This design was run with a modified .lib file in place of the original IHP SG13G2 PDK's. Gate delays, capacitances and power were changed (see the excerpt below), so these are not the results of the original IHP SG13G2. The PDK's .lef, .gds and wire RC files are unchanged.

### src/rtl/centroid_accum.sv
// -----------------------------------------------------------------------------
// centroid_accum
//
// Purpose:
//   Accumulates per-line pupil pixel counts and x-index sums over a frame. At
//   frame end, a sequential restoring divider produces the pupil centre of
//   gravity. The x quotient is computed first, then the y quotient. The
//   divider yields one quotient bit per cycle, MSB first.
//
// Ports:
//   iCLK          clock, rising edge
//   iRST          asynchronous active-high reset
//   iFRAME_START  pulse: clear accumulators, line index := 0, enter ACCUM
//   iFRAME_END    pulse: close frame, start division (only honoured in ACCUM)
//   iLINE_VALID   strobe: iCOUNT/iXSUM valid for the current line
//   iCOUNT        set pixels in the line, 0..(1<<BIT_WIDTH)
//   iXSUM         sum of x indices of the set pixels
//   oCX           floor(SUMX/AREA)
//   oCY           floor(SUMY/AREA)
//   oAREA         total pixel count of the last completed frame
//   oVALID        one-cycle pulse in the DONE cycle
//   oNO_TARGET    area too small, so oCX/oCY keep their previous values
//   oOVERFLOW     more lines than the line index can address were seen
//   oBUSY         high in DIV_X / DIV_Y / DONE
//
// Configuration:
//   `define CENTROID_MIN_AREA_EN makes any AREA < MIN_AREA count as no target.
//   Without it, only AREA == 0 counts as no target.
// -----------------------------------------------------------------------------
module centroid_accum #(
  parameter int BIT_WIDTH = 5,
  parameter int Y_WIDTH   = 6,
  parameter int MIN_AREA  = 4
) (
  input  logic                         iCLK,
  input  logic                         iRST,
  input  logic                         iFRAME_START,
  input  logic                         iFRAME_END,
  input  logic                         iLINE_VALID,
  input  logic [BIT_WIDTH:0]           iCOUNT,
  input  logic [2*BIT_WIDTH-1:0]       iXSUM,
  output logic [BIT_WIDTH-1:0]         oCX,
  output logic [Y_WIDTH-1:0]           oCY,
  output logic [BIT_WIDTH+Y_WIDTH:0]   oAREA,
  output logic                         oVALID,
  output logic                         oNO_TARGET,
  output logic                         oOVERFLOW,
  output logic                         oBUSY
);

  localparam int AREA_W = BIT_WIDTH + 1 + Y_WIDTH;
  localparam int SX_W   = 2*BIT_WIDTH + Y_WIDTH;
  localparam int SY_W   = BIT_WIDTH + 1 + 2*Y_WIDTH;
  localparam int Q_W    = (BIT_WIDTH > Y_WIDTH) ? BIT_WIDTH : Y_WIDTH;
  localparam int CNT_W  = $clog2(Q_W) + 1;

`ifdef CENTROID_MIN_AREA_EN
  localparam bit USE_MIN_AREA = 1'b1;
`else
  localparam bit USE_MIN_AREA = 1'b0;
`endif

  typedef enum logic [2:0] {IDLE, ACCUM, DIV_X, DIV_Y, DONE} state_t;

  state_t              state_reg;
  logic [AREA_W-1:0]   area_reg;
  logic [SX_W-1:0]     sumx_reg;
  logic [SY_W-1:0]     sumy_reg;
  logic [Y_WIDTH-1:0]  y_reg;
  // Set once the last addressable line has been taken. From then on y_reg
  // stays saturated and further lines are dropped.
  logic                full_reg;
  logic                skip_reg;
  logic [AREA_W-1:0]   rem_reg;
  logic [Q_W-1:0]      low_reg;   // remaining dividend bits, MSB-aligned
  logic [Q_W-1:0]      q_reg;
  logic [CNT_W-1:0]    cnt_reg;
  logic [BIT_WIDTH-1:0] cx_res_reg;

  // Next accumulator values. A frame start clears the accumulators first, so a
  // line arriving in the same cycle accumulates as y = 0.
  logic [AREA_W-1:0]   area_base, area_next;
  logic [SX_W-1:0]     sumx_base, sumx_next;
  logic [SY_W-1:0]     sumy_base, sumy_next;
  logic [Y_WIDTH-1:0]  y_base, y_next;
  logic                full_base, full_next;
  logic                ovf_base, ovf_next;
  logic                line_take;
  logic                skip_next;

  assign line_take = iLINE_VALID && (iFRAME_START || (state_reg == ACCUM));

  always_comb begin
    if (iFRAME_START) begin
      area_base = '0;
      sumx_base = '0;
      sumy_base = '0;
      y_base    = '0;
      full_base = 1'b0;
      ovf_base  = 1'b0;
    end else begin
      area_base = area_reg;
      sumx_base = sumx_reg;
      sumy_base = sumy_reg;
      y_base    = y_reg;
      full_base = full_reg;
      ovf_base  = oOVERFLOW;
    end
    area_next = area_base;
    sumx_next = sumx_base;
    sumy_next = sumy_base;
    y_next    = y_base;
    full_next = full_base;
    ovf_next  = ovf_base;
    if (line_take) begin
      if (full_base) begin
        ovf_next = 1'b1;
      end else begin
        area_next = area_base + AREA_W'(iCOUNT);
        sumx_next = sumx_base + SX_W'(iXSUM);
        sumy_next = sumy_base + SY_W'(iCOUNT) * SY_W'(y_base);
        if (y_base == {Y_WIDTH{1'b1}}) begin
          full_next = 1'b1;
        end else begin
          y_next = y_base + Y_WIDTH'(1);
        end
      end
    end
  end

  // The divisor is always the frame area, which is frozen once division starts.
  assign skip_next = (area_next == '0) ||
                     (USE_MIN_AREA && (area_next < AREA_W'(MIN_AREA)));

  // One restoring step: bring down the next dividend bit and subtract the
  // divisor if it fits. The remainder stays below the area, so the trial value
  // needs only one extra bit.
  logic [AREA_W:0]   trial;
  logic              fits;
  logic [AREA_W-1:0] rem_step;
  logic [Q_W-1:0]    q_step;

  always_comb begin
    trial    = {rem_reg, low_reg[Q_W-1]};
    fits     = (trial >= {1'b0, area_reg});
    rem_step = fits ? AREA_W'(trial - {1'b0, area_reg}) : trial[AREA_W-1:0];
    q_step   = (q_reg << 1) | Q_W'(fits);
  end

  // Divider preload. The quotient is known to fit in Q bits, so dividend >> Q
  // is already smaller than the divisor and can seed the remainder directly.
  logic [AREA_W-1:0] x_rem_load, y_rem_load;
  logic [Q_W-1:0]    x_low_load, y_low_load;

  assign x_rem_load = AREA_W'(sumx_next >> BIT_WIDTH);
  assign x_low_load = Q_W'(sumx_next[BIT_WIDTH-1:0]) << (Q_W - BIT_WIDTH);
  assign y_rem_load = AREA_W'(sumy_reg >> Y_WIDTH);
  assign y_low_load = Q_W'(sumy_reg[Y_WIDTH-1:0]) << (Q_W - Y_WIDTH);

  always_ff @(posedge iCLK or posedge iRST) begin
    if (iRST) begin
      state_reg  <= IDLE;
      area_reg   <= '0;
      sumx_reg   <= '0;
      sumy_reg   <= '0;
      y_reg      <= '0;
      full_reg   <= 1'b0;
      skip_reg   <= 1'b0;
      rem_reg    <= '0;
      low_reg    <= '0;
      q_reg      <= '0;
      cnt_reg    <= '0;
      cx_res_reg <= '0;
      oCX        <= '0;
      oCY        <= '0;
      oAREA      <= '0;
      oVALID     <= 1'b0;
      oNO_TARGET <= 1'b0;
      oOVERFLOW  <= 1'b0;
      oBUSY      <= 1'b0;
    end else begin
      area_reg  <= area_next;
      sumx_reg  <= sumx_next;
      sumy_reg  <= sumy_next;
      y_reg     <= y_next;
      full_reg  <= full_next;
      oOVERFLOW <= ovf_next;
      oVALID    <= 1'b0;

      if (iFRAME_START) begin
        // Abort whatever is in flight; no result is published.
        state_reg <= ACCUM;
        oBUSY     <= 1'b0;
      end else begin
        case (state_reg)
          IDLE: ;
          ACCUM: begin
            if (iFRAME_END) begin
              state_reg <= DIV_X;
              oBUSY     <= 1'b1;
              skip_reg  <= skip_next;
              rem_reg   <= x_rem_load;
              low_reg   <= x_low_load;
              q_reg     <= '0;
              cnt_reg   <= '0;
            end
          end
          DIV_X: begin
            if (!skip_reg) begin
              rem_reg <= rem_step;
              low_reg <= low_reg << 1;
              q_reg   <= q_step;
            end
            cnt_reg <= cnt_reg + CNT_W'(1);
            if (cnt_reg == CNT_W'(BIT_WIDTH - 1)) begin
              cx_res_reg <= q_step[BIT_WIDTH-1:0];
              rem_reg    <= y_rem_load;
              low_reg    <= y_low_load;
              q_reg      <= '0;
              cnt_reg    <= '0;
              state_reg  <= DIV_Y;
            end
          end
          DIV_Y: begin
            if (!skip_reg) begin
              rem_reg <= rem_step;
              low_reg <= low_reg << 1;
              q_reg   <= q_step;
            end
            cnt_reg <= cnt_reg + CNT_W'(1);
            if (cnt_reg == CNT_W'(Y_WIDTH - 1)) begin
              state_reg  <= DONE;
              oVALID     <= 1'b1;
              oAREA      <= area_reg;
              oNO_TARGET <= skip_reg;
              if (!skip_reg) begin
                oCX <= cx_res_reg;
                oCY <= q_step[Y_WIDTH-1:0];
              end
            end
          end
          DONE: begin
            state_reg <= IDLE;
            oBUSY     <= 1'b0;
          end
          default: begin
            state_reg <= IDLE;
            oBUSY     <= 1'b0;
          end
        endcase
      end
    end
  end

endmodule

### config.mk
export PLATFORM = ihp-sg13g2
export DESIGN_NAME = centroid_accum
export DESIGN_NICKNAME = d
export VERILOG_FILES = /design/src/rtl/centroid_accum.sv
export SDC_FILE = /design/constraint.sdc
export NUM_CORES = 1
export LEC_CHECK = 0
export BUFFER_PORTS_ARGS = -buffer_cell sg13g2_buf_1
export CORE_UTILIZATION = 51
export CTS_CLUSTER_SIZE = 4
export DETAILED_ROUTE_END_ITERATION = 8
export LIB_FILES = /design/modified/sg13g2_stdcell_typ_1p20V_25C.lib
export PLACE_DENSITY = 0.67
export REMOVE_ABC_BUFFERS = 1
export SETUP_SLACK_MARGIN = 0.15
export SLEW_MARGIN = 25
export SYNTH_ARGS = -nofsm -noshare
export SYNTH_HDL_FRONTEND = slang
export SYNTH_SLANG_ARGS = --single-unit
### constraint.sdc
create_clock -name iCLK -period 4.1 [get_ports iCLK]
set_clock_uncertainty 0.15 [all_clocks]
set_input_delay 0.41 -clock iCLK [delete_from_list [all_inputs] [get_ports iCLK]]
set_output_delay 0.41 -clock iCLK [all_outputs]
set_load 0.02 [all_outputs]
### ihp-sg13g2_excerpts/config.mk
# Some lines of ihp-sg13g2/config.mk
# A value set with ?= is a default, which the design's own settings replace.
export DONT_USE_CELLS += \
sg13g2_lgcp_1 \
sg13g2_sighold \
sg13g2_slgcp_1 \
sg13g2_dfrbp_2
export CORE_MARGIN ?= 17.5
export PLACE_DENSITY ?= 0.65
export MIN_ROUTING_LAYER    ?= Metal2
export MAX_ROUTING_LAYER    ?= Metal5
### ihp-sg13g2_excerpts/tech.lef
# Some lines of ihp-sg13g2/lef/sg13g2_tech.lef
LAYER Metal1
  TYPE ROUTING ;
  DIRECTION HORIZONTAL ;
  PITCH 0.42 ;
  WIDTH 0.16 ;
END Metal1
LAYER Metal2
  TYPE ROUTING ;
  DIRECTION VERTICAL ;
  PITCH 0.48 ;
  WIDTH 0.20 ;
END Metal2
LAYER Metal3
  TYPE ROUTING ;
  DIRECTION HORIZONTAL ;
  PITCH 0.42 ;
  WIDTH 0.20 ;
END Metal3
LAYER Metal4
  TYPE ROUTING ;
  DIRECTION VERTICAL ;
  PITCH 0.48 ;
  WIDTH 0.20 ;
END Metal4
LAYER Metal5
  TYPE ROUTING ;
  DIRECTION HORIZONTAL ;
  PITCH 0.42 ;
  WIDTH 0.20 ;
END Metal5
# Some lines of ihp-sg13g2/lef/sg13g2_stdcell.lef
SITE CoreSite
  CLASS CORE ;
  SIZE 0.48 BY 3.78 ;
END CoreSite
### ihp-sg13g2_excerpts/setRC.tcl
# Some lines of ihp-sg13g2/setRC.tcl
# Resistance in kohm and capacitance in pF, per um of wire. Final timing uses extracted values instead.
set_layer_rc -layer Metal2 -resistance 2.53519E-03 -capacitance 1.69121E-04
set_layer_rc -layer Metal3 -resistance 1.54329E-03 -capacitance 1.82832E-04
set_layer_rc -layer Metal4 -resistance 6.31424E-04 -capacitance 1.66454E-04
set_layer_rc -layer Metal5 -resistance 6.84051E-04 -capacitance 8.57431E-05
set_wire_rc -signal -resistance 2.07259E-03 -capacitance 1.73072E-04
set_wire_rc -clock -resistance 2.48603E-03 -capacitance 1.44812E-04
### ihp-sg13g2_excerpts/modified/cells.lib
/* Modified .lib (not the original IHP SG13G2 values) */
/* An excerpt, not the whole library; the values are the modified ones that the flow read. It holds,
   for a selection of cell families, the type with the most total area after synthesis of run 1. It
   also covers part of the worst setup path after synthesis of run 1. Some of that path's arcs have
   their delay table, with only the index points near the path's slews and loads. Where several
   tables fit an arc's edges, the slowest sets its delay; tables that set no delay on this path are
   left out. The other tables are samples, cut to their first index points. Everything else is left
   out. */
/* /design/modified/sg13g2_stdcell_typ_1p20V_25C.lib (modified) */
library (sg13g2_stdcell_typ_1p20V_25C) {
  delay_model : table_lookup;
  capacitive_load_unit (1,pf);
  leakage_power_unit : "1pW";
  time_unit : "1ns";
  voltage_unit : "1V";
  nom_voltage : 1.2;
  power_lut_template (POWER_7x7ds1) {
    variable_1 : input_transition_time;
    variable_2 : total_output_net_capacitance;
  }
  lu_table_template (TIMING_DELAY_7x7ds1) {
    variable_1 : input_net_transition;
    variable_2 : total_output_net_capacitance;
  }
  power_lut_template (passive_POWER_7x1ds1) {
    variable_1 : input_transition_time;
  }
  cell (sg13g2_a21oi_1) {
    area : 9.072;
    cell_leakage_power : 51.5147;
    pin (Y) {
      direction : "output";
      function : "!((A1*A2)+B1)";
    }
    pin (A1) {
      direction : "input";
      capacitance : 0.00328517;
    }
    pin (A2) {
      direction : "input";
      capacitance : 0.00332394;
    }
    pin (B1) {
      direction : "input";
      capacitance : 0.00313734;
    }
  }
  cell (sg13g2_a21oi_2) {
    area : 14.5152;
    pin (Y) {
      direction : "output";
      function : "!((A1*A2)+B1)";
      timing () {
        related_pin : "A2";
        timing_sense : negative_unate;
        timing_type : combinational;
        cell_rise (TIMING_DELAY_7x7ds1) {
          index_1 ("0.0186, 0.0966");
          index_2 ("0.001, 0.0468");
          values ( \
            "0.0479357, 0.17458", \
            "0.0738357, 0.205725" \
          );
        }
      }
    }
    pin (A1) {
      direction : "input";
      capacitance : 0.00633621;
    }
    pin (A2) {
      direction : "input";
      capacitance : 0.00662751;
    }
    pin (B1) {
      direction : "input";
      capacitance : 0.00614772;
    }
  }
  cell (sg13g2_and2_1) {
    area : 9.072;
    cell_leakage_power : 63.3006;
    pin (X) {
      direction : "output";
      function : "(A*B)";
      timing () {
        related_pin : "A";
        timing_sense : positive_unate;
        timing_type : combinational;
        cell_rise (TIMING_DELAY_7x7ds1) {
          index_1 ("0.0186, 0.0966");
          index_2 ("0.001, 0.0234, 0.039");
          values ( \
            "0.0430934, 0.0878033, 0.11621", \
            "0.0640167, 0.109359, 0.137717" \
          );
        }
      }
    }
    pin (A) {
      direction : "input";
      capacitance : 0.0031782;
    }
    pin (B) {
      direction : "input";
      capacitance : 0.00317015;
    }
  }
  cell (sg13g2_buf_4) {
    area : 14.5152;
    pin (X) {
      direction : "output";
      function : "A";
      timing () {
        related_pin : "A";
        timing_sense : positive_unate;
        timing_type : combinational;
        cell_fall (TIMING_DELAY_7x7ds1) {
          index_1 ("0.0186, 0.0966");
          index_2 ("0.001, 0.0936");
          values ( \
            "0.0724357, 0.146909", \
            "0.11582, 0.191464" \
          );
        }
      }
    }
    pin (A) {
      direction : "input";
      capacitance : 0.00399832;
    }
  }
  cell (sg13g2_buf_8) {
    area : 23.5872;
    cell_leakage_power : 332.491;
    pin (X) {
      direction : "output";
      function : "A";
    }
    pin (A) {
      direction : "input";
      capacitance : 0.00925104;
    }
  }
  cell (sg13g2_dfrbpq_1) {
    area : 48.9888;
    cell_leakage_power : 178.681;
    pin (Q) {
      direction : "output";
      function : "IQ";
      timing () {
        related_pin : "CLK";
        timing_sense : non_unate;
        timing_type : rising_edge;
        cell_rise (TIMING_DELAY_7x7ds1) {
          index_1 ("0.0186, 0.0966");
          index_2 ("0.001, 0.0234, 0.039");
          values ( \
            "0.139118, 0.197185, 0.235736", \
            "0.172556, 0.231135, 0.269789" \
          );
        }
      }
    }
    pin (CLK) {
      direction : "input";
      capacitance : 0.0034898;
      internal_power () {
        rise_power (passive_POWER_7x1ds1) {
          index_1 ("0.0186, 0.0966, 0.174");
          values ( \
            "0.00651761, 0.00628969, 0.00630527" \
          );
        }
      }
    }
    pin (D) {
      direction : "input";
      capacitance : 0.00178872;
    }
    pin (RESET_B) {
      direction : "input";
      capacitance : 0.00640919;
    }
    ff (IQ,IQN) {
      clear : "RESET_B'";
      clocked_on : "CLK";
      next_state : "D";
    }
  }
  cell (sg13g2_inv_1) {
    area : 5.4432;
    cell_leakage_power : 47.8824;
    pin (Y) {
      direction : "output";
      function : "!(A)";
      timing () {
        related_pin : "A";
        timing_sense : negative_unate;
        timing_type : combinational;
        cell_rise (TIMING_DELAY_7x7ds1) {
          index_1 ("0.0186, 0.0966");
          index_2 ("0.001, 0.0234, 0.039");
          values ( \
            "0.0220042, 0.0908397, 0.137107", \
            "0.0426217, 0.136296, 0.184406" \
          );
        }
      }
    }
    pin (A) {
      direction : "input";
      capacitance : 0.0029248;
    }
  }
  cell (sg13g2_mux2_1) {
    area : 18.144;
    cell_leakage_power : 118.243;
    pin (X) {
      direction : "output";
      function : "(!S*A0)+(S*A1)";
      timing () {
        related_pin : "A0";
        timing_sense : positive_unate;
        timing_type : combinational;
        cell_rise (TIMING_DELAY_7x7ds1) {
          index_1 ("0.0186, 0.0966");
          index_2 ("0.001, 0.0234, 0.039");
          values ( \
            "0.0528785, 0.100146, 0.129856", \
            "0.0766482, 0.124138, 0.153913" \
          );
        }
      }
    }
    pin (A0) {
      direction : "input";
      capacitance : 0.00272494;
    }
    pin (A1) {
      direction : "input";
      capacitance : 0.00282692;
    }
    pin (S) {
      direction : "input";
      capacitance : 0.0049493;
    }
  }
  cell (sg13g2_nand2_1) {
    area : 7.2576;
    cell_leakage_power : 62.5591;
    pin (Y) {
      direction : "output";
      function : "!(A*B)";
    }
    pin (A) {
      direction : "input";
      capacitance : 0.00372285;
    }
    pin (B) {
      direction : "input";
      capacitance : 0.00384177;
    }
  }
  cell (sg13g2_nand3b_1) {
    area : 12.7008;
    pin (Y) {
      direction : "output";
      function : "!(!A_N*B*C)";
      timing () {
        related_pin : "B";
        timing_sense : negative_unate;
        timing_type : combinational;
        cell_rise (TIMING_DELAY_7x7ds1) {
          index_1 ("0.0186, 0.0966, 0.174");
          index_2 ("0.001, 0.0234");
          values ( \
            "0.0338446, 0.108164", \
            "0.0661632, 0.158469", \
            "0.083854, 0.198957" \
          );
        }
      }
    }
    pin (A_N) {
      direction : "input";
      capacitance : 0.0028671;
    }
    pin (B) {
      direction : "input";
      capacitance : 0.00383529;
    }
    pin (C) {
      direction : "input";
      capacitance : 0.00385689;
    }
  }
  cell (sg13g2_nor2_1) {
    area : 7.2576;
    cell_leakage_power : 34.8279;
    pin (Y) {
      direction : "output";
      function : "!(A+B)";
    }
    pin (A) {
      direction : "input";
      capacitance : 0.00361841;
    }
    pin (B) {
      direction : "input";
      capacitance : 0.00347368;
    }
  }
  cell (sg13g2_nor4_2) {
    area : 21.7728;
    pin (Y) {
      direction : "output";
      function : "!(A+B+C+D)";
      timing () {
        related_pin : "C";
        timing_sense : negative_unate;
        timing_type : combinational;
        cell_rise (TIMING_DELAY_7x7ds1) {
          index_1 ("0.0186, 0.0966");
          index_2 ("0.001, 0.0468");
          values ( \
            "0.0722768, 0.28954", \
            "0.0909804, 0.310177" \
          );
        }
      }
    }
    pin (A) {
      direction : "input";
      capacitance : 0.00685307;
    }
    pin (B) {
      direction : "input";
      capacitance : 0.00680342;
    }
    pin (C) {
      direction : "input";
      capacitance : 0.00674975;
    }
    pin (D) {
      direction : "input";
      capacitance : 0.00658542;
    }
  }
  cell (sg13g2_o21ai_1) {
    area : 9.072;
    cell_leakage_power : 53.1888;
    pin (Y) {
      direction : "output";
      function : "!((A1+A2)*B1)";
      timing () {
        related_pin : "B1";
        timing_sense : negative_unate;
        timing_type : combinational;
        when : "(!A1 * A2)";
        cell_rise (TIMING_DELAY_7x7ds1) {
          index_1 ("0.0186, 0.0966, 0.174");
          index_2 ("0.001, 0.0234");
          values ( \
            "0.0196585, 0.0778973", \
            "0.037494, 0.110442", \
            "0.0468842, 0.137588" \
          );
        }
      }
      internal_power () {
        related_pin : "B1";
        rise_power (POWER_7x7ds1) {
          index_1 ("0.0186, 0.0966");
          index_2 ("0.001, 0.0234");
          values ( \
            "0.00138091, 0.00179967", \
            "0.00125586, 0.00160722" \
          );
        }
      }
    }
    pin (A1) {
      direction : "input";
      capacitance : 0.00370871;
    }
    pin (A2) {
      direction : "input";
      capacitance : 0.00367466;
    }
    pin (B1) {
      direction : "input";
      capacitance : 0.00353059;
    }
  }
  cell (sg13g2_or2_1) {
    area : 9.072;
    cell_leakage_power : 68.937;
    pin (X) {
      direction : "output";
      function : "(A+B)";
      timing () {
        related_pin : "B";
        timing_sense : positive_unate;
        timing_type : combinational;
        cell_rise (TIMING_DELAY_7x7ds1) {
          index_1 ("0.0186, 0.0966");
          index_2 ("0.001, 0.0234");
          values ( \
            "0.0433183, 0.0977873", \
            "0.0716826, 0.12673" \
          );
        }
      }
    }
    pin (A) {
      direction : "input";
      capacitance : 0.00283906;
    }
    pin (B) {
      direction : "input";
      capacitance : 0.00264169;
    }
  }
  cell (sg13g2_xnor2_1) {
    area : 14.5152;
    cell_leakage_power : 95.4358;
    pin (Y) {
      direction : "output";
      function : "!(A^B)";
      timing () {
        related_pin : "B";
        timing_sense : positive_unate;
        timing_type : combinational;
        when : "A";
        cell_fall (TIMING_DELAY_7x7ds1) {
          index_1 ("0.0186, 0.0966, 0.174");
          index_2 ("0.0234, 0.039, 0.0648");
          values ( \
            "0.110969, 0.154232, 0.226326", \
            "0.134382, 0.177795, 0.249818", \
            "0.149306, 0.192704, 0.264765" \
          );
        }
      }
      internal_power () {
        related_pin : "B";
        rise_power (POWER_7x7ds1) {
          index_1 ("0.0186, 0.0966, 0.174");
          index_2 ("0.001, 0.0234");
          values ( \
            "0.00485234, 0.00483218", \
            "0.00464666, 0.00474282", \
            "0.00465006, 0.00475133" \
          );
        }
      }
    }
    pin (A) {
      direction : "input";
      capacitance : 0.00787051;
    }
    pin (B) {
      direction : "input";
      capacitance : 0.00712363;
    }
  }
}
Results with the modified .lib:
# Word-level counts from Yosys, hierarchy flattened
# Cells that the tools add are included.
# op_classes
addsub	6
n_mul	1
order_cmp	1
n_eq_ne	12
mux	47
bitwise_logic	3
n_reduce_logical	13
# ops
op	n
12-bit 2-to-1 mux	7
6-bit 2-to-1 mux	10
18-bit 2-to-1 mux	3
16-bit 2-to-1 mux	3
12-bit one-hot mux with 3 select lines	1
6-bit one-hot mux with 3 select lines	2
18-bit by 12-bit adder with 18-bit output	1
16-bit by 10-bit adder with 16-bit output	1
13-bit by 12-bit >= comparator with 1-bit output	1
12-bit by 6-bit adder with 12-bit output	1
12-bit logical NOT	1
6-bit by 6-bit multiplier with 12-bit output	1
1-bit 2-to-1 mux	12
3-bit 2-to-1 mux	4
3-bit one-hot mux with 4 select lines	1
4-bit one-hot mux with 3 select lines	1
3-bit AND reduction	4
12-bit subtractor	1
3-bit != test (second input constant)	3
4-bit by 3-bit equality test with 1-bit output (second input constant)	2
4-bit 2-to-1 mux	2
4-bit AND reduction	2
6-bit by 1-bit adder with 6-bit output (second input constant)	1
3-bit by 2-bit equality test with 1-bit output (second input constant)	2
other kinds (14)	16
# totals
ff_bits	117
inputBits	21
output_inout_bits	27
wordCells	102

# Longest topological paths before layout
# Gate-level depths: netlist of run 1.
# depth
ltp_word	6
ltp_mapped	20

# Worst setup path after synthesis of run 1
# No wires, ideal clock.
# synth_path
path_type	input-to-reg
from	input port iCOUNT[2]
to	register sumy_reg[17]
setup_time_ns	0.107
arrival_ns	2.409
required_ns	3.843
slack_ns	1.434
cell_stages	19
cell_sequence	buf_8 -> nand3b_1 -> buf_4 -> or2_1 -> buf_4 -> nand3_1 -> nand4_1 -> nand4_1 -> xnor2_1 -> nand2b_1 -> o21ai_1 -> a221oi_1 -> or3_1 -> buf_4 -> nor4_2 -> o21ai_1 -> buf_4 -> or4_1 -> a21oi_2
# synth_via
elab_chain_len	4
# synth_lines
item	line	rtl
start, declared	40	input logic [BIT_WIDTH:0] iCOUNT,
6-bit by 6-bit multiplier with 12-bit output	121	sumy_next = sumy_base + SY_W'(iCOUNT) * SY_W'(y_base);
18-bit by 12-bit adder with 18-bit output	121	
18-bit 2-to-1 mux	116	if (full_base) begin
18-bit 2-to-1 mux	115	if (line_take) begin
net sumy_next[17]	84	logic [SY_W-1:0] sumy_base, sumy_next;
end signal, assigned	184	sumy_reg <= sumy_next;
end, declared	68	logic [SY_W-1:0] sumy_reg;
# The timed path passes the listed nets, and every way through them passes these cells.
# A chain may end at the register's enable or synchronous reset.

# Worst setup path in the final report of run 1
# layout_path
from	register y_reg[1]
to	register sumy_reg[17]
# layout_via
elab_chain_len	5
# layout_lines
item	line	rtl
start, declared	69	logic [Y_WIDTH-1:0] y_reg;
start signal, assigned	185	y_reg <= y_next;
6-bit 2-to-1 mux	94	if (iFRAME_START) begin
6-bit by 6-bit multiplier with 12-bit output	121	
18-bit by 12-bit adder with 18-bit output	121	
18-bit 2-to-1 mux	116	
18-bit 2-to-1 mux	115	
net sumy_next[17]	84	
# The timed path passes the listed nets, and every way through them passes these cells.

# Cells and area after synthesis of run 1, for the excerpt's cell types
# synth_cell_usage
lib_cell	n	total_area_um2
dfrbpq_1	116	5682.7
xnor2_1	88	1277.3
o21ai_1	119	1079.6
nand2_1	145	1052.4
nor2_1	99	718.5
a21oi_1	63	571.5
mux2_1	30	544.3
buf_8	19	448.2
inv_1	52	283.0
nand3b_1	20	254.0
and2_1	24	217.7
buf_4	13	188.7
or2_1	16	145.2
a21oi_2	4	58.1
nor4_2	2	43.5
other types (23)	389	4175.6
total	1199	16740.3

# Cell delays on the worst setup path before layout of run 1
# No wires, ideal clock.
# synth_path_start
path_type	input-to-reg
input_arrival_ns	0.4100
# synth_path_arcs
lib_cell	pins	edges	input_transition_ns	output_load_pF	arc_delay_ns	out_arrival_ns
buf_8	A->X	fall->fall	0.0000	0.0272	0.0735	0.4835
nand3b_1	B->Y	fall->rise	0.0292	0.0042	0.0491	0.5326
buf_4	A->X	rise->rise	0.0462	0.0272	0.1243	0.6569
or2_1	B->X	rise->rise	0.0522	0.0042	0.0633	0.7201
buf_4	A->X	rise->rise	0.0248	0.0148	0.0991	0.8192
nand3_1	B->Y	rise->fall	0.0376	0.0177	0.1879	1.0071
nand4_1	B->Y	fall->rise	0.2100	0.0040	0.1101	1.1172
nand4_1	C->Y	rise->fall	0.0832	0.0071	0.1738	1.2910
xnor2_1	B->Y	fall->fall	0.1408	0.0245	0.1459	1.4369
nand2b_1	A_N->Y	fall->fall	0.1089	0.0063	0.1403	1.5772
o21ai_1	B1->Y	fall->rise	0.0668	0.0032	0.0372	1.6144
a221oi_1	B1->Y	rise->fall	0.0549	0.0029	0.0646	1.6790
or3_1	B->X	fall->fall	0.0692	0.0038	0.1294	1.8083
buf_4	A->X	fall->fall	0.0306	0.0243	0.0979	1.9062
nor4_2	C->Y	fall->rise	0.0391	0.0113	0.1263	2.0325
o21ai_1	A2->Y	rise->fall	0.1247	0.0038	0.0610	2.0935
buf_4	A->X	fall->fall	0.0348	0.0197	0.0966	2.1900
or4_1	C->X	fall->fall	0.0354	0.0065	0.1603	2.3503
a21oi_2	A2->Y	fall->rise	0.0443	0.0018	0.0586	2.4090
# synth_capture
arrival_ns	2.4090
required_ns	3.8430
slack_ns	1.4340

Results with the modified .lib:
==> results.toml, run 1 <==
[floorplanning]
fp.dieW_um = 216.2
coreArea_um2 = 32060
die_y_um = 216.2
dieArea_um2 = 46730
tap_cells = 0
io-pin-count = 48
rows = 47
initial_core_util_pct = 52.21

[power]
intPower_w = 0.002232
p_switching_w = 0.001122
powerDensity_nw_per_um2 = 184.9
irDropWorstVdd_mv = 2.570
power_leakage_nw = 682.0
pwr-share-clk_pct = 43.7
p_sw_share_pct = 33.45
p_comb_share_pct = 21.7
seq_power_share_pct = 34.7

[worst_setup_path]
worstPathRequired_ps = 4280
startpoint_type = "flip-flop"
critPathKind = "reg -> reg"
critPathMaxFanout = 8
crit_arrival_ps = 3120
crit_start = "y_reg[1]$_DFF_PP0_"
endpoint_kind = "flip-flop"
rr_endpoint = "sumy_reg[17]$_DFF_PP0_"
reg2regPathDepth = 15
crit-reg2reg-launch = "y_reg[1]$_DFF_PP0_"
cp-endpoint = "sumy_reg[17]$_DFF_PP0_"
r2r_slack_ps = 1170

[synth]
syn_area_um2 = 16740
ys_warn_count = 1
yosys.cell_types.count = 38
ys_seq_area_share_pct = 33.95
synthFlopType = "dfrbpq_1"
syn_area_per_cell_um2 = 13.96
syn_inst = 1199
synth_seq_cells = 116

[sta]
setup_viol = 0
fin_crit_sh_pct = 71.51
maxClockFrequency_ghz = 0.3411
fin_tns_setup_ps = 0
worst_slew_pin_slew_ps = 459.9
slew_headroom_pct = 81.66
rsz0062_at_grt = "false"
period_needed_ps = 2932
drv_fanout = 1
finalWorstSetupSlack_ps = 1168
hold_viol = 0
finalMaxSlewViolations = 0

[drt]
vias = 8422
drtPass1Iterations = 4
postRouteAntennaNets = 0
wl_um = 32530
wl_per_cell_um = 25.20
drt_iter0_markers = 523
metal3RoutedLength_um = 14950
dr_wl_metal4_um = 1367
drt-metal2-wl_um = 16210
avgViaCountPerCell = 6.524
drc_errors = 0

[place]
gp_congestion = 0.5024
dp.final_hpwl_um = 25490
portBuffers = 47
place_ws_ps = 779.7

[global_routing]
first_global_vias = 8346
antenna_found_initial = 0
grt.overflow.total = 0
grt_usage_pct = 9.247
grt_max_degree = 17
grt_pass1_wl_um = 52420

[clock_tree]
post_cts.repair.setup_buffers = 0
htree_levels = 5
ctsResizeCount = 0
ctsLongestPathBuffers = 3
cts_tree = "built"
cts.sinks = 116
path_clk_slew_ps = 30
insertion_delay_ps = 450
cts_root_buf = "buf_8"
hold_buffers = 0
numCtsBuffers = 49

[min_path]
hold_path.class = "reg -> reg"

[layout]
nNetsFinal = 1302
diodes = 0
largest_reg_flops = 18
drive_gt1_share_pct = 6.662
syn2layout_area_growth_pct = 8.399

[run_status]
violations = "max-fanout violations"
status = "complete, but fails checks"

[flow_run]
cap_violations = 0
[layout make-up]
class	instances	area, µm²
multi-input cells	931	9547
clock buffers	61	1678
flip-flops and latches	116	5683
fillers	1792	13920
repair buffers	131	956.2
inverters	52	283.0
[worst min-delay path by stage]
| stage | depth (start not counted) | start | slack [ps] | endpoint |
|---|---|---|---|---|
| floorplan | 1 | cx_res_reg[1]$_DFFE_PP0P_ | 90 | oCX[1]$_DFFE_PP0P_ |
| global placement | 1 | cx_res_reg[3]$_DFFE_PP0P_ | 100 | oCX[3]$_DFFE_PP0P_ |
| detailed placement | 1 | cx_res_reg[3]$_DFFE_PP0P_ | 100 | oCX[3]$_DFFE_PP0P_ |
| CTS | 1 | oCY[1]$_DFFE_PP0P_ | 110 | oCY[1]$_DFFE_PP0P_ |
| global route | 1 | cx_res_reg[0]$_DFFE_PP0P_ | 110 | oCX[0]$_DFFE_PP0P_ |
| finish | 1 | oAREA[6]$_DFFE_PP0P_ | 100 | oAREA[6]$_DFFE_PP0P_ |
[cell usage after synthesis (4+ instances only)]
| cell type | count | area (µm²) |
|---|---|---|
| a21o_1 | 30 | 381.0 |
| a21oi_1 | 63 | 571.5 |
| a21oi_2 | 4 | 58.06 |
| a221oi_1 | 24 | 348.4 |
| a22oi_1 | 30 | 325.5 |
| and2_1 | 24 | 217.7 |
| and3_1 | 5 | 63.50 |
| buf_1 | 54 | 391.9 |
| buf_2 | 12 | 108.9 |
| buf_4 | 13 | 188.7 |
| buf_8 | 19 | 448.2 |
| dfrbpq_1 | 116 | 5683 |
| inv_1 | 52 | 283.0 |
| mux2_1 | 30 | 544.3 |
| nand2_1 | 145 | 1052 |
| nand2_2 | 8 | 87.09 |
| nand2b_1 | 29 | 263.1 |
| nand3_1 | 41 | 372.0 |
| nand3b_1 | 20 | 254.0 |
| nand4_1 | 19 | 206.8 |
| nor2_1 | 99 | 718.5 |
| nor2b_1 | 33 | 299.4 |
| nor3_1 | 37 | 335.7 |
| nor4_1 | 6 | 65.32 |
| o21ai_1 | 119 | 1080 |
| or2_1 | 16 | 145.2 |
| or3_1 | 8 | 101.6 |
| or4_1 | 7 | 101.6 |
| xnor2_1 | 88 | 1277 |
| xor2_1 | 34 | 493.5 |
[layer usage]
metal	up-vias	track usage [%]	part of all wire (%)
Metal5	-	0	0.012
Metal4	2	0.1400	4.2
Metal3	214	15.09	46
Metal2	3856	22.55	50
Metal1	4350	-	-
[critical path, stage by stage, from the launching register on]
cell and delay, ps:
dfrbpq_1 250, buf_1 270, nand2_2 150, xor2_1 200
nand3_1 290, nand4_1 120, nand4_1 190, xnor2_1 170
nand2b_1 160, o21ai_1 40, a221oi_1 70, or3_1 200
nor4_2 150, o21ai_1 150, or4_1 190, a21oi_2 60
[through the flow]
stage	instance area [µm²]	instances	total power (W)	utilization [%]	hold WS, ps
after floorplan	15510	1099	0.001686	-	92.16
after global routing	18150	1291	0.003518	56.60	106.8
after CTS	18150	1291	0.003356	56.60	106.3
final	18150	1291	0.003355	56.60	104.4
after detailed placement	16470	1230	0.001886	51.36	99.13
after global placement	16470	1230	0.001877	51.36	97.67
[placed cells by master (no fill, tap or decap), types with 33 or more instances in the layout]
cell type and instances:
dfrbpq_1 116, nand3_1 41, a21oi_1 63, nor2b_1 33, nand2_1 145, buf_8 33
nor3_1 37, xnor2_1 88, xor2_1 34, o21ai_1 119, buf_1 128, nor2_1 99
inv_1 52
[power by group through the flow]
stage               sequential [W]  combinational (W)  clock, W
floorplan                  0.00115           0.000531         0
global placement           0.00117           0.000712         0
detailed placement         0.00117           0.000718         0
CTS                        0.00116           0.000723   0.00147
global route               0.00118           0.000808   0.00153
finish                     0.00116           0.000727   0.00146
[cells by family after synthesis]
logic type,Yosys count,synth area share [%]
and+or+nand+nor,508,26.60
DFF,116,33.95
AOI/OAI and AO/OA,271,16.60
muxes,30,3.252
xor gates and xnor gates,122,10.58
buffers and inverters,152,9.028
Note: power is estimated with default switching activity, not from simulation.
==> inputs of run 2 (changes only) <==
==> constraint.sdc (replaced) <==
create_clock -name iCLK -period 2.8 [get_ports iCLK]
set_clock_uncertainty 0.15 [all_clocks]
set_input_delay 0.28 -clock iCLK [delete_from_list [all_inputs] [get_ports iCLK]]
set_output_delay 0.28 -clock iCLK [all_outputs]
set_load 0.02 [all_outputs]
Results with the modified .lib:
==> run 2 against run 1 <==
Compared with the run above:
- the run still ends with max-fanout violations unresolved
- count of clock-buffer cells in the layout unchanged
- combinational power increased by 54%
- flip-flop and latch count unchanged
- clock power increased by 47%
- power increased by 48%
- global-route usage increased by 0.25 points
- sequential power increased by 47%
- critical path depth increased by 1
- maximum frequency increased by 16%
- setup slack got worse by 890 ps
- critical endpoint is now sumy_reg[14]$_DFF_PP0_
- largest cell class unchanged
- largest power group unchanged
- highest routed layer unchanged
==> results.toml, run 2 (synthesis gave the netlist of run 1 again) <==
[sta]
fin_tns_setup_ps = 0
setup_viol = 0
fin_crit_sh_pct = 89.90
finalWorstSetupSlack_ps = 282.8
finalMaxSlewViolations = 0
worst_slew_pin_slew_ps = 444.1
period_needed_ps = 2517
hold_viol = 0
slew_headroom_pct = 82.29
maxClockFrequency_ghz = 0.3973
hold_slack_ps = 63.67
rsz0062_at_grt = "true"
drv_fanout = 1

[power]
intPower_w = 0.003300
powerDensity_nw_per_um2 = 262.1
seq_power_share_pct = 34.2
p_comb_share_pct = 22.6
pwr-share-clk_pct = 43.2
power_leakage_nw = 644.0
power.total_w = 0.004967
p_sw_share_pct = 33.56
p_switching_w = 0.001667
irDropWorstVdd_mv = 9.637

[place]
place_ws_ps = -25.21
gp_congestion = 0.4922
dp.final_hpwl_um = 26010
portBuffers = 47
placed_cell_area_um2 = 17040

[drt]
avgViaCountPerCell = 6.320
drt_iter0_markers = 602
drtPass1Iterations = 5
postRouteAntennaNets = 0
drc_errors = 0
vias = 8652
wl_per_cell_um = 24.75
wl_um = 33880

[clock_tree]
cts_tree = "built"
numCtsBuffers = 49
insertion_delay_ps = 450
cts_root_buf = "buf_8"
path_clk_slew_ps = 30
ctsLongestPathBuffers = 3
htree_levels = 5
cts.sinks = 116

[layout]
multi_input_area_um2 = 9573
diodes = 0
postLayoutCellArea_um2 = 18950
largest_reg_flops = 18
syn2layout_area_growth_pct = 13.20
mostFrequentLayoutCells = "buf_1, nand2_1, o21ai_1"
nNetsFinal = 1380
final_common_cell = "buf_1"
fillers = 1775
drive_gt1_share_pct = 8.985
regArea_um2 = 5692

[global_routing]
grt_usage_pct = 9.500
first_global_vias = 8397
grt.overflow.total = 0
grt_max_degree = 17
grt_pass1_wl_um = 53710
antenna_found_initial = 0

[floorplanning]
die_y_um = 216.2
tap_cells = 0
dieArea_um2 = 46730
coreArea_um2 = 32060
fp.dieW_um = 216.2
rows = 47
initial_core_util_pct = 52.21
io-pin-count = 48

[min_path]
hold_path.class = "in -> reg"

[run_status]
violations = "max-fanout violations"
status = "complete, but fails checks"

[flow_run]
cap_violations = 0

[worst_setup_path]
critPathMaxFanout = 5
critPathKind = "reg -> reg"
endpoint_kind = "flip-flop"
worstPathRequired_ps = 2990
startpoint_type = "flip-flop"
crit_arrival_ps = 2710
-- run 2: cell types whose count changed in the layout (fill, tap and decap cells not counted), moves of 4 or more --
cell and change:
buf_1 +50, buf_2 +14, buf_4 +4, buf_8 +8
dfrbpq_1 -5, dfrbpq_2 +5
-- run 2: cell type report --
| cell class | count | share of cell area (%) |
|---|---|---|
| Sequential cell | 116 | 30.03 |
| Multi-Input combinational cell | 931 | 50.51 |
| Inverter | 52 | 1.494 |
| Timing Repair Buffer | 209 | 9.105 |
| Clock buffer | 61 | 8.856 |
-- run 2: worst paths after layout --
check | startpoint | end | slack, ps | cells past startpoint
max | y_reg[3]$_DFF_PP0_ | sumy_reg[14]$_DFF_PP0_ | 280 | 16
min | iXSUM[3] | sumx_reg[3]$_DFF_PP0_ | 60 | 5
max reg2reg | y_reg[3]$_DFF_PP0_ | sumy_reg[14]$_DFF_PP0_ | 280 | 16
min reg2reg | oAREA[6]$_DFFE_PP0P_ | oAREA[6]$_DFFE_PP0P_ | 110 | 1
max in group asynchronous | iRST | sumx_reg[15]$_DFF_PP0_ | 1610 | 5
min in group asynchronous | iRST | sumx_reg[14]$_DFF_PP0_ | 210 | 3
-- run 2: per-stage QoR --
step           util, %  cells
3_3_place_gp     53.15   1290
2_1_floorplan        -   1099
5_1_grt          59.10   1369
6_report         59.10   1369
3_5_place_dp     53.15   1290
4_1_cts          58.53   1355
-- run 2: power by group through the flow --
stage / clock network [W] / logic [W] / registers (W)
2_1_floorplan: 0 / 0.000778 / 0.00169
3_3_place_gp: 0 / 0.00107 / 0.00170
3_5_place_dp: 0 / 0.00109 / 0.00170
4_1_cts: 0.00215 / 0.00110 / 0.00170
5_1_grt: 0.00225 / 0.00124 / 0.00172
6_report: 0.00214 / 0.00112 / 0.00170
-- run 2: metal layers --
layer / wire [µm] / GRT usage, %
Metal2: 17660 / 23.74
Metal3: 15130 / 15.11
Metal4: 1071 / 0.07465
Metal5: 15 / 0
-- run 2: timing repair --
action,in CTS,in global routing
endpoints found under the hold margin,2,0
pin swaps,1,18
setup buffers,2,14
hold buffers,2,0
setup endpoints to repair,1,20
resized for setup,0,15
-- run 2: worst max-delay path, stage by stage (launching register included) --
cell and delay (ps):
dfrbpq_2 200, nand3b_1 240, buf_2 170, o21ai_1 80, nand3_1 190, nand4_1 110, nand4_1 200, xnor2_1 130
nand2b_1 150, o21ai_1 50, a221oi_1 70, or3_1 160, nor4_2 120, o21ai_1 120, buf_4 130, nor2_2 40
mux2_1 100
==> inputs of run 3 (changes only) <==
--- a/config.mk
+++ b/config.mk
@@ -5,12 +5,12 @@
 export SDC_FILE = /design/constraint.sdc
 export NUM_CORES = 1
 export LEC_CHECK = 0
-export BUFFER_PORTS_ARGS = -buffer_cell sg13g2_buf_1
 export CORE_UTILIZATION = 51
 export CTS_CLUSTER_SIZE = 4
 export DETAILED_ROUTE_END_ITERATION = 8
+export DONT_BUFFER_PORTS = 1
 export LIB_FILES = /design/modified/sg13g2_stdcell_typ_1p20V_25C.lib
-export PLACE_DENSITY = 0.67
+export PLACE_DENSITY = 0.65
 export REMOVE_ABC_BUFFERS = 1
 export SETUP_SLACK_MARGIN = 0.15
 export SLEW_MARGIN = 25
Results with the modified .lib:
==> run 3 against run 2 <==
Compared with the run above:
- the run ends with negative hold slack, max-fanout violations unresolved
- worst hold slack got worse by 140 ps
- sequential power barely moved
- non-clock buffer count fell by 46
==> results.toml, run 3 (synthesis gave the netlist of run 1 again) <==
[clock_tree]
htree_levels = 5
numCtsBuffers = 49
path_clk_slew_ps = 30
cts.sinks = 116
ctsLongestPathBuffers = 3
cts_tree = "built"
cts_root_buf = "buf_8"
insertion_delay_ps = 450

[worst_setup_path]
crit_start = "y_reg[3]$_DFF_PP0_"
cp-endpoint = "sumy_reg[14]$_DFF_PP0_"
startpoint_type = "flip-flop"
critPathMaxFanout = 8
crit_chain = "nand3b_1 > buf_4 > a21o_2 > nand3_1 > buf_4 > nand2_2 > a221oi_1 > or4_1 > a22oi_1 > nor2_2 > a221oi_1 > or3_1 > nor4_2 > o21ai_1 > buf_2 > nor2_1 > mux2_1"
worstPathRequired_ps = 3000
reg2regPathDepth = 17
cp_slowest_cell = "dfrbpq_2"
r2r_slack_ps = 290
critPathKind = "reg -> reg"
critPathMaxStageDelay_ps = 220
endpoint_kind = "flip-flop"
crit-reg2reg-launch = "y_reg[3]$_DFF_PP0_"
crit_arrival_ps = 2710
rr_endpoint = "sumy_reg[14]$_DFF_PP0_"

[drt]
wl_per_cell_um = 25.21
avgViaCountPerCell = 6.429
wl_um = 33350
drtPass1Iterations = 5
postRouteAntennaNets = 0
drt_iter0_markers = 551
vias = 8506
drc_errors = 0

[floorplanning]
io-pin-count = 48
die_y_um = 216.2
tap_cells = 0
coreArea_um2 = 32060
initial_core_util_pct = 52.21
fp.dieW_um = 216.2
dieArea_um2 = 46730
rows = 47

[power]
p_sw_share_pct = 32.68
pwr-share-clk_pct = 43.2
intPower_w = 0.003322
p_comb_share_pct = 22.1
irDropWorstVdd_mv = 9.985
powerDensity_nw_per_um2 = 259.4
seq_power_share_pct = 34.7
power_leakage_nw = 651.9
p_switching_w = 0.001613
power.total_w = 0.004935

[layout]
mostFrequentLayoutCells = "nand2_1, o21ai_1, dfrbpq_1"
diodes = 0
syn2layout_area_growth_pct = 13.63
nNetsFinal = 1334
fillers = 1707
largest_reg_flops = 18
drive_gt1_share_pct = 8.466
final_common_cell = "nand2_1"

[sta]
rsz0062_at_grt = "true"
finalWorstSetupSlack_ps = 286.9
hold_viol = 6
worst_slew_pin_slew_ps = 366.7
hold_slack_ps = -71.55
period_needed_ps = 2513
slew_headroom_pct = 85.38
maxClockFrequency_ghz = 0.3979
drv_fanout = 1
finalMaxSlewViolations = 0
fin_tns_setup_ps = 0
setup_viol = 0
fin_crit_sh_pct = 89.75

[global_routing]
grt.overflow.total = 0
grt_max_degree = 87
grt_usage_pct = 9.324
antenna_found_initial = 0
first_global_vias = 8063
grt_pass1_wl_um = 52650

[place]
place_ws_ps = 66.02
portBuffers = 0
gp_congestion = 0.4795
dp.final_hpwl_um = 23950

[run_status]
violations = "negative hold slack, max-fanout violations"
status = "complete, but fails checks"

[min_path]
hold_path.class = "in -> reg"
min-delay-start = "iFRAME_START"

[flow_run]
cap_violations = 0
-- run 3: cell types whose count changed in the layout (fill, tap and decap cells not counted) --
cell	delta
buf_1	-83
dlygate4sd3_1	+53
buf_2	-12
buf_8	-5
nor3_1	-2
nor3_2	+2
buf_4	+1
mux2_1	-1
mux2_2	+1
nand2_1	-1
nand2_2	+1
or2_1	-1
or2_2	+1
-- run 3: final cells by class --
cell class,instances,area [µm²],share of cell area (%)
clock buffer,61,1678,8.822
inverter,52,283.0,1.488
multi-input combinational,931,9595,50.43
sequential,116,5692,29.92
timing repair buffer,163,1776,9.337
-- run 3: through the flow --
stage / area, µm² / hold WS (ps) / std cells / utilization [%]
after global placement: 16180 / 100.3 / 1187 / 50.46
after global routing: 19020 / 9.786 / 1323 / 59.33
after detailed placement: 16180 / 101.3 / 1187 / 50.46
after floorplan: 15510 / 92.16 / 1099 / -
after CTS: 18640 / -159.1 / 1295 / 58.13
final: 19020 / -71.55 / 1323 / 59.33
-- run 3: how the worst min path moves through the flow --
stage	cells past startpoint	end	slack, ps
after CTS	1	sumy_reg[17]$_DFF_PP0_	-160
final	4	sumy_reg[1]$_DFF_PP0_	-70
after global routing	4	sumx_reg[13]$_DFF_PP0_	10
after detailed placement	1	oCX[0]$_DFFE_PP0P_	100
after floorplan	1	oCX[1]$_DFFE_PP0P_	90
after global placement	1	oCX[2]$_DFFE_PP0P_	100
-- run 3: what timing repair did --
action                                  4_1_cts  5_1_grt
endpoints found under the hold margin        52        7
resized for setup                             3       19
endpoints found under the setup margin        5       24
hold buffers                                 47        8
pin swaps                                     2       21
setup buffers                                 0       20
-- run 3: power by group through the flow --
| stage | logic, W | clock network [W] | registers [W] |
|---|---|---|---|
| 2_1_floorplan | 0.000778 | 0 | 0.00169 |
| 3_3_place_gp | 0.000985 | 0 | 0.00172 |
| 3_5_place_dp | 0.000997 | 0 | 0.00172 |
| 4_1_cts | 0.00106 | 0.00215 | 0.00171 |
| 5_1_grt | 0.00121 | 0.00224 | 0.00174 |
| 6_report | 0.00109 | 0.00213 | 0.00171 |
-- run 3: worst max-delay path: cells and delay by family (launching register included) --
family,cells,cell delay [ps]
AOI/OAI and AO/OA,5,680
DFF,1,220
buffers and inverters,3,390
muxes,1,110
and+or+nand+nor,8,870
-- run 3: per-layer routing --
layer | track usage (%) | wire, µm
Metal2 | 22.64 | 16660
Metal3 | 15.19 | 15370
Metal4 | 0.2706 | 1317
Metal5 | 0 | 4
